==> config.mk <==
export PLATFORM = asap7
export DESIGN_NAME = parking_sensor_emulator
export DESIGN_NICKNAME = d
export VERILOG_FILES = /design/src/rtl/parking_pkg.sv /design/src/rtl/phase_timer.sv /design/src/rtl/parking_sensor_emulator.sv
export SDC_FILE = /design/constraint.sdc
export NUM_CORES = 1
export LEC_CHECK = 0
export BUFFER_PORTS_ARGS = -buffer_cell BUFx2_ASAP7_75t_R
export CAP_MARGIN = 0
export CORE_AREA = 1 1 7.1 7.3
export CORNER = TC
export CTS_CLUSTER_SIZE = 30
export DETAILED_ROUTE_END_ITERATION = 10
export DIE_AREA = 0 0 8.1 8.3
export GPL_TIMING_DRIVEN = 0
export PLACE_DENSITY_LB_ADDON = 0.25
export RECOVER_POWER = 25
export SLEW_MARGIN = 20
export SYNTH_ARGS = -nofsm -noshare
export SYNTH_HDL_FRONTEND = slang
export SYNTH_HIERARCHICAL = 1
export SYNTH_MINIMUM_KEEP_SIZE = 0
export SYNTH_SLANG_ARGS = --single-unit
==> constraint.sdc <==
# times in ps, capacitances in fF
create_clock -name clk -period 380 [get_ports clk]
set_input_delay 38 -clock clk [delete_from_list [all_inputs] [get_ports clk]]
set_output_delay 38 -clock clk [all_outputs]
set_load 3 [all_outputs]
==> src/rtl/parking_pkg.sv <==
// rtl/parking_pkg.sv - shared states and blocked-phase patterns for the parking sensor emulator
package parking_pkg;

  typedef enum logic [2:0] {
    ST_IDLE,
    ST_PH1,
    ST_PH2,
    ST_PH3,
    ST_GAP
  } state_t;

  // Blocked patterns {a,b}, 1 = barrier blocked
  localparam logic [1:0] ENTRY_PH1 = 2'b10;
  localparam logic [1:0] ENTRY_PH3 = 2'b01;
  localparam logic [1:0] EXIT_PH1  = 2'b01;
  localparam logic [1:0] EXIT_PH3  = 2'b10;
  localparam logic [1:0] BOTH      = 2'b11;
  localparam logic [1:0] NONE      = 2'b00;

  function automatic logic [1:0] blocked_pattern(input state_t st, input logic dir);
    case (st)
      ST_PH1:  return dir ? ENTRY_PH1 : EXIT_PH1;
      ST_PH2:  return BOTH;
      ST_PH3:  return dir ? ENTRY_PH3 : EXIT_PH3;
      default: return NONE;
    endcase
  endfunction

endpackage

==> src/rtl/phase_timer.sv <==
// rtl/phase_timer.sv - loadable dwell down-counter with expire flag
module phase_timer #(
  parameter int unsigned DWELL_CYCLES = 16
) (
  input  logic clk,
  input  logic reset,
  input  logic load,
  output logic expire
);

  localparam int CW = $clog2(DWELL_CYCLES + 1);

  logic [CW-1:0] count;

  // Loaded with the full dwell; the phase ends on the cycle the count reads 1
  always_ff @(posedge clk) begin
    if (reset) begin
      count <= '0;
    end else if (load) begin
      count <= CW'(DWELL_CYCLES);
    end else if (count != '0) begin
      count <= count - CW'(1);
    end
  end

  assign expire = (count == CW'(1));

endmodule

==> src/rtl/parking_sensor_emulator.sv <==
// rtl/parking_sensor_emulator.sv - emulates barrier A/B waveforms of one vehicle passage per request
module parking_sensor_emulator
  import parking_pkg::*;
#(
  parameter int unsigned DWELL_CYCLES = 16
) (
  input  logic clk,
  input  logic reset,
  input  logic req_valid,
  input  logic req_dir,
  output logic req_ready,
  output logic sensor_a,
  output logic sensor_b,
  output logic busy,
  output logic done
);

  state_t     state, state_next;
  logic       dir, dir_next;
  logic       load, expire;
  logic [1:0] blocked_next;

  phase_timer #(.DWELL_CYCLES(DWELL_CYCLES)) u_timer (
    .clk    (clk),
    .reset  (reset),
    .load   (load),
    .expire (expire)
  );

  always_comb begin
    state_next = state;
    dir_next   = dir;
    load       = 1'b0;
    case (state)
      ST_IDLE: if (req_valid) begin
        state_next = ST_PH1;
        dir_next   = req_dir;
        load       = 1'b1;
      end
      ST_PH1: if (expire) begin
        state_next = ST_PH2;
        load       = 1'b1;
      end
      ST_PH2: if (expire) begin
        state_next = ST_PH3;
        load       = 1'b1;
      end
      ST_PH3: if (expire) begin
        state_next = ST_GAP;
        load       = 1'b1;
      end
      ST_GAP: if (expire) begin
        state_next = ST_IDLE;
      end
      default: state_next = ST_IDLE;
    endcase
    blocked_next = blocked_pattern(state_next, dir_next);
  end

  // Outputs are registered from the next phase so they line up with the state register
  always_ff @(posedge clk) begin
    if (reset) begin
      state    <= ST_IDLE;
      dir      <= 1'b0;
      sensor_a <= 1'b1;
      sensor_b <= 1'b1;
      done     <= 1'b0;
    end else begin
      state    <= state_next;
      dir      <= dir_next;
      sensor_a <= ~blocked_next[1];
      sensor_b <= ~blocked_next[0];
      done     <= (state == ST_PH3) && (state_next == ST_GAP);
    end
  end

  assign req_ready = (state == ST_IDLE);
  assign busy      = (state != ST_IDLE);

endmodule

==> results.sh, run 1 <==
export IMPL_result_of_the_run="complete, no violations"
export IMPL_grt_pass1_wl_um=219
export IMPL_fmaxAchievable_mhz=3428
export IMPL_rsz_0062_raised_after_global_routing="false"
export IMPL_vdd_ir_drop_worst_uv=2136
export IMPL_worst_r2r_startpoint="u_timer/count[0]$_SDFFE_PP0P_"
export IMPL_post_synth_num_cell_types=23
export IMPL_area_delta_synth_final_pct=25.00
export IMPL_post_cts_repair_resize_count=0
export IMPL_final_util_pct=29.89
export IMPL_timing_critical_path_mode_cell="INVx1_ASAP7_75t_R"
export IMPL_path_buf_inv=2
export IMPL_hold_buffers=0
export IMPL_io_buffers=8
export IMPL_dr_first_iter_drc_count=5
export IMPL_top_level_ports=9
export IMPL_cp_cell_sequence="INVx1 > AND5x1 > INVx1 > OA211x2 > OR5x1 > XNOR2x1 > NAND2x2"
export IMPL_hold_path_class="primary input to register"
export IMPL_dieWidth_um=8.100
export IMPL_hold_path_startpoint="reset"
export IMPL_drc_errors=0
export IMPL_finalSetupViolations=0
export IMPL_ys_warn_count=33
export IMPL_dp_final_hpwl_um=105
export IMPL_clk_pin_slew_worst_paths_ps=23
export IMPL_share_of_synthesized_area_occupied_by_flip_flops_and_latches_pct=38.96
export IMPL_synth_top_area_cell="DFFHQNx1_ASAP7_75t_R"
export IMPL_place_congestion=0.4623
export IMPL_powerDensity_nw_per_um2=12580
export IMPL_worstSetupStartpointType="register"
export IMPL_period_share_pct=76.77
export IMPL_layout_nets=89
export IMPL_postSynthRegisterBits=12
export IMPL_cts_root_buffer="BUFx2_ASAP7_75t_R"
export IMPL_final_hold_violation_count=0
export IMPL_cts_buffers_inserted=3
export IMPL_post_synth_instance_area_um2=8.981
export IMPL_avgRoutedWirePerCell_um=1.000
export IMPL_numClockSinks=12
export IMPL_pin_count_of_the_biggest_net_entering_global_routing=9
export IMPL_setup_tns_final_ps=0
export IMPL_overflow_left_after_global_routing=0
export IMPL_postRouteAntennaNets=0
export IMPL_floorplan_rows=23
export IMPL_die_area_um2=67.23
export IMPL_via_count=588
export IMPL_postSynthNetCount=76
export IMPL_grt_pass1_vias=596
export IMPL_cts_post_setup_buffers_inserted=0
export IMPL_avgSynthCellArea_um2=0.1247
export IMPL_start_util_pct=23.91
export IMPL_final_setup_skew_ps=2.676
export IMPL_critical_path_top_delay_family="simple AND/OR/NAND/NOR gates"
export IMPL_worst_path_max_delay_cell="DFFHQNx1_ASAP7_75t_R"
export IMPL_cts_path_max_buffers=2
export IMPL_routed_wl_um=130
export IMPL_wp_data_arrival_ps=321
export IMPL_slowest_delay_ps=70
export IMPL_synth_cells=72
export IMPL_layout_common_cells="INVx1_ASAP7_75t_R (14), DFFHQNx1_ASAP7_75t_R (12), BUFx2_ASAP7_75t_R (11), AND2x2_ASAP7_75t_R (7), NOR2x1_ASAP7_75t_R (7)"
export IMPL_n_fill_cell=194
export IMPL_total_leakage_power_nw=8.929
export IMPL_design_core_area_um2=37.56
export IMPL_crit_path_time_final_ps=291.7
export IMPL_cts_htree_levels=1
export IMPL_post_route_cells_drive_above_1_share_pct=36.90
export IMPL_drt_pass1_iterations=2
export IMPL_global_routing_usage_summed_across_all_routing_layers_pct=2.636
export IMPL_clock_latency_ps=41
export IMPL_yosys_top_cells_area="DFFHQNx1_ASAP7_75t_R (39%), AND2x2_ASAP7_75t_R (6.8%), INVx1_ASAP7_75t_R (6.8%), NOR2x1_ASAP7_75t_R (6.8%), AND3x1_ASAP7_75t_R (3.9%)"
export IMPL_tritoncts_clock_tree="built"
export IMPL_cp_max_fo=6
export IMPL_worst_setup_path_end_kind="register"
export IMPL_timing_slew_headroom_pct=84.67
export IMPL_detail_route_vias_per_cell=4.523
export IMPL_required_ps=409
export IMPL_final_max_slew_violation_count=0
export IMPL_tightest_slew_ps=49.07
export IMPL_antenna_cells=0
export IMPL_maxCapViolCount=0
export IMPL_layout_commonest_cell="INVx1_ASAP7_75t_R"
export IMPL_worstSetupStartpoint="u_timer/count[0]$_SDFFE_PP0P_"
export IMPL_fp_dieH_um=8.300
export IMPL_netlist_area_leader_share_pct=38.96
export IMPL_criticalPathCategory="register to register"
export IMPL_total_power_mw=0.1412
[worst register-to-register path, stage delays in order (launching register included)]
cell                  delay, ps
DFFHQNx1_ASAP7_75t_R         70
INVx1_ASAP7_75t_R            15
AND5x1_ASAP7_75t_R           44
INVx1_ASAP7_75t_R            22
OA211x2_ASAP7_75t_R          40
OR5x1_ASAP7_75t_R            49
XNOR2x1_ASAP7_75t_R          28
NAND2x2_ASAP7_75t_R          12
[Yosys cell counts]
library cell          count
AND3x1_ASAP7_75t_R        4
AND4x2_ASAP7_75t_R        2
AND3x2_ASAP7_75t_R        1
AND2x2_ASAP7_75t_R        7
OR3x1_ASAP7_75t_R         2
AOI21x1_ASAP7_75t_R       1
OR2x2_ASAP7_75t_R         1
OA211x2_ASAP7_75t_R       2
OR5x1_ASAP7_75t_R         2
DFFHQNx1_ASAP7_75t_R     12
INVx1_ASAP7_75t_R        14
NOR2x1_ASAP7_75t_R        7
OA21x2_ASAP7_75t_R        3
OR4x1_ASAP7_75t_R         1
BUFx6f_ASAP7_75t_R        2
NAND2x2_ASAP7_75t_R       1
XNOR2x1_ASAP7_75t_R       2
NAND2x1_ASAP7_75t_R       3
AND5x1_ASAP7_75t_R        1
XNOR2x2_ASAP7_75t_R       1
OAI21x1_ASAP7_75t_R       1
AOI211x1_ASAP7_75t_R      1
AO21x1_ASAP7_75t_R        1
[registers in the layout (all words and copies together), names as in the netlist]
| name | flops |
|---|---|
| u_timer/count | 5 |
| sensor_a | 1 |
| done | 1 |
| state | 3 |
| sensor_b | 1 |
| dir | 1 |
[layout make-up]
type                    instances  area (um2)  area share, %
flip-flops and latches         12       3.499          31.17
multi-input cells              44       4.564          40.65
clock buffers                   4      0.3353          2.987
well taps                      46       1.341          11.95
inverters                      14      0.6124          5.455
repair buffers                  8      0.5832          5.195
plain buffers                   2      0.2916          2.597
[power breakdown]
part           switching [mW]  leakage (nW)  internal (mW)
sequential            0.00725          2.67         0.0503
clock                  0.0129         0.341         0.0129
combinational          0.0264          5.92         0.0314
[cell families (layout without fill, tap and decap cells)]
family | after synthesis | after routing | share of synthesized area (%)
buffers and inverters | 16 | 28 | 10.06
and+or+nand+nor | 32 | 32 | 33.77
DFF | 12 | 12 | 38.96
AOI/OAI and AO/OA | 9 | 9 | 11.53
xor gates and xnor gates | 3 | 3 | 5.682
[per-stage QoR]
step	instances	hold slack [ps]	instance area, um2	worst slack, ps
final	130	17.00	11.23	88.27
after detailed placement	126	64.72	10.91	86.51
after global placement	126	64.35	10.91	87.55
after global routing	130	15.97	11.23	80.64
after floorplan	72	32.71	8.981	97.09
after CTS	130	15.98	11.24	88.20
[path summary, 6_finish.rpt]
path | endpoint | slack, ps | cells after the start
setup / recovery | sensor_b$_SDFF_PP1_ | 88 | 7
hold / removal | state[2]$_SDFF_PP0_ | 17 | 2
setup reg to reg | sensor_b$_SDFF_PP1_ | 88 | 7
hold reg to reg | u_timer/count[0]$_SDFFE_PP0P_ | 78 | 1
[per-layer routing]
layer  global-route usage [%]  wire length [um]  vias to the layer above
M1                          -                 -                      253
M2                      4.262                50                      311
M3                      5.851                65                       18
M4                      2.134                10                        6
M5                     0.5913                 4                        0
M6                          0                 0                        0
M7                          0                 0                        -
No activity file was read; power rests on OpenSTA's default activity.
==> inputs of run 2 (changes only) <==
==> constraint.sdc (replaced) <==
# times in ps, capacitances in fF
create_clock -name clk -period 230 [get_ports clk]
set_input_delay 23 -clock clk [delete_from_list [all_inputs] [get_ports clk]]
set_output_delay 23 -clock clk [all_outputs]
set_load 3 [all_outputs]
==> run 2 against run 1 <==
Compared with the run above:
- the run now ends with setup timing unresolved
- die area is the same
- critical path depth shrank 1
- register-to-register slack lost 120 ps
- count of clock-buffer cells in the layout is the same
- worst setup slack lost 120 ps
- clock skew grew 0.34 ps
- hold slack lost 1.9 ps
- sequential share of layout area shrank 2.3 points
- combinational power grew 110%
- clock power grew 69%
- non-clock buffer count grew 8
- critical endpoint unchanged
==> results.sh, run 2 (same netlist as run 1, synthesis figures left out) <==
export IMPL_post_layout_nonfiller_instances=138
export IMPL_result_of_the_run="complete, but fails checks"
export IMPL_setup_tns_final_ps=-51.58
export IMPL_drt_m2_wl_um=57
export IMPL_pin_count_of_the_biggest_net_entering_global_routing=9
export IMPL_numClockSinks=12
export IMPL_tightest_slew_ps=47.77
export IMPL_fmaxAchievable_mhz=3887
export IMPL_layout_commonest_cell="INVx1_ASAP7_75t_R"
export IMPL_powerDensity_nw_per_um2=21150
export IMPL_die_area_um2=67.23
export IMPL_final_max_slew_violation_count=0
export IMPL_max_flop_register="u_timer/count"
export IMPL_cp_cell_sequence="AND5x2 > INVx2 > OA211x2 > OR5x1 > XNOR2x1 > NAND2x2"
export IMPL_final_hold_violation_count=0
export IMPL_drc_errors=0
export IMPL_routed_wl_um=140
export IMPL_design_core_area_um2=37.56
export IMPL_setup_slack_ps=-27.25
export IMPL_total_power_mw=0.2562
export IMPL_postRouteAntennaNets=0
export IMPL_rsz_0062_raised_after_global_routing="true"
export IMPL_place_ws_ps=-55.84
export IMPL_cts_buffers_inserted=3
export IMPL_wl_m4_um=9
export IMPL_dp_final_hpwl_um=102.9
export IMPL_layout_nets=97
export IMPL_dpl_cell_area_um2=10.92
export IMPL_worst_path_max_delay_cell="DFFHQNx1_ASAP7_75t_R"
export IMPL_start_util_pct=23.91
export IMPL_tritoncts_clock_tree="built"
export IMPL_slowest_delay_ps=67
export IMPL_top_level_ports=9
export IMPL_maxCapViolCount=0
export IMPL_dp_cells=126
export IMPL_floorplan_rows=23
export IMPL_antenna_cells=0
export IMPL_final_setup_skew_ps=3.014
export IMPL_cts_path_max_buffers=2
export IMPL_avgRoutedWirePerCell_um=1.014
export IMPL_area_sequential_um2=3.499
export IMPL_dr_first_iter_drc_count=2
export IMPL_multi_input_area_um2=4.753
export IMPL_grt_pass1_wl_um=239
export IMPL_detail_route_vias_per_cell=4.529
export IMPL_criticalPathCategory="register to register"
export IMPL_crit_path_time_final_ps=257.2
export IMPL_final_area_um2=12.12
export IMPL_finalSetupViolations=2
export IMPL_hold_path_class="primary input to register"
export IMPL_layout_common_cells="INVx1_ASAP7_75t_R (13), BUFx2_ASAP7_75t_R (12), DFFHQNx1_ASAP7_75t_R (12)"
export IMPL_cts_root_buffer="BUFx2_ASAP7_75t_R"
export IMPL_area_delta_synth_final_pct=34.91
export IMPL_place_congestion=0.4607
export IMPL_grt_pass1_vias=588
export IMPL_dieWidth_um=8.100
export IMPL_io_buffers=8
export IMPL_wl_m3_um=69
export IMPL_n_fill_cell=186
export IMPL_final_util_pct=32.26
export IMPL_worst_setup_path_end_kind="register"
export IMPL_clk_pin_slew_worst_paths_ps=25
export IMPL_global_routing_usage_summed_across_all_routing_layers_pct=2.819
export IMPL_clock_latency_ps=42
export IMPL_timing_hold_ws_ps=15.14
export IMPL_cp_max_fo=4
export IMPL_fp_dieH_um=8.300
export IMPL_total_leakage_power_nw=10.30
export IMPL_worstSetupStartpointType="register"
export IMPL_largest_register_ffs=5
export IMPL_violations="setup timing"
export IMPL_period_share_pct=111.8
export IMPL_biggest_registers_after_layout="u_timer/count: 5 flops, state: 3 flops"
export IMPL_drt_pass1_iterations=2
export IMPL_overflow_left_after_global_routing=0
export IMPL_required_ps=259
export IMPL_vdd_ir_drop_worst_uv=4162
export IMPL_cts_htree_levels=1
export IMPL_timing_slew_headroom_pct=85.07
export IMPL_via_count=625
export IMPL_post_route_cells_drive_above_1_share_pct=45.65
export IMPL_wp_data_arrival_ps=287
run 2: cell types whose count changed in the layout (fill, tap and decap cells not counted):
cell / previous run / this run
AND4x2_ASAP7_75t_R: 1 / 2
INVx2_ASAP7_75t_R: 0 / 1
AND5x2_ASAP7_75t_R: 0 / 1
BUFx2_ASAP7_75t_R: 11 / 12
INVx1_ASAP7_75t_R: 14 / 13
AND4x1_ASAP7_75t_R: 1 / 0
BUFx3_ASAP7_75t_R: 0 / 7
AND5x1_ASAP7_75t_R: 1 / 0
run 2: cell type report:
cell class                 instances  area share, %
buffer                             2          2.407
clock buffer                       4          2.768
inverter                          14          5.174
multi-input combinational         44          39.23
sequential                        12          28.88
tap                               46          11.07
timing repair buffer              16          10.47
run 2: critical path: cells and delay by family (launching register included):
| kind | cells | cell delay, ps |
|---|---|---|
| and+or+nand+nor | 3 | 107 |
| buffers and inverters | 1 | 9 |
| DFF | 1 | 67 |
| AOI/OAI and AO/OA | 1 | 34 |
| xor gates and xnor gates | 1 | 28 |
run 2: routing by layer:
layer / vias to the layer above / global-route usage [%] / share of wire, %
M1: 269 / - / -
M2: 333 / 5.677 / 41
M3: 16 / 5.513 / 49
M4: 7 / 1.829 / 6.4
M5: 0 / 0.7884 / 2.1
M6: 0 / 0 / 0
M7: - / 0 / 0
run 2: worst paths after layout:
path	from	to	slack (ps)	cells after the start
worst max-delay path	u_timer/count[4]$_SDFFE_PP0P_	sensor_b$_SDFF_PP1_	-27	6
worst min-delay path	reset	state[2]$_SDFF_PP0_	15	3
worst max register to register	u_timer/count[4]$_SDFFE_PP0P_	sensor_b$_SDFF_PP1_	-27	6
worst min register to register	dir$_SDFF_PP0_	dir$_SDFF_PP0_	78	2
run 2: where the power goes:
group	switching [mW]	total, mW	internal [mW]
clock network	0.0223	0.0436	0.0213
logic	0.0520	0.120	0.0680
registers	0.00950	0.0926	0.0831
total	0.0838	0.256	0.172
run 2: repair_timing:
| action | 4_1_cts | 5_1_grt |
|---|---|---|
| hold buffers | 1 | 0 |
| gates resized for setup | 1 | 0 |
| hold endpoints to repair | 1 | 0 |
| pin swaps | 4 | 2 |
| endpoints found under the setup margin | 5 | 9 |
| setup buffers | 3 | 4 |
| cloned | 0 | 0 |
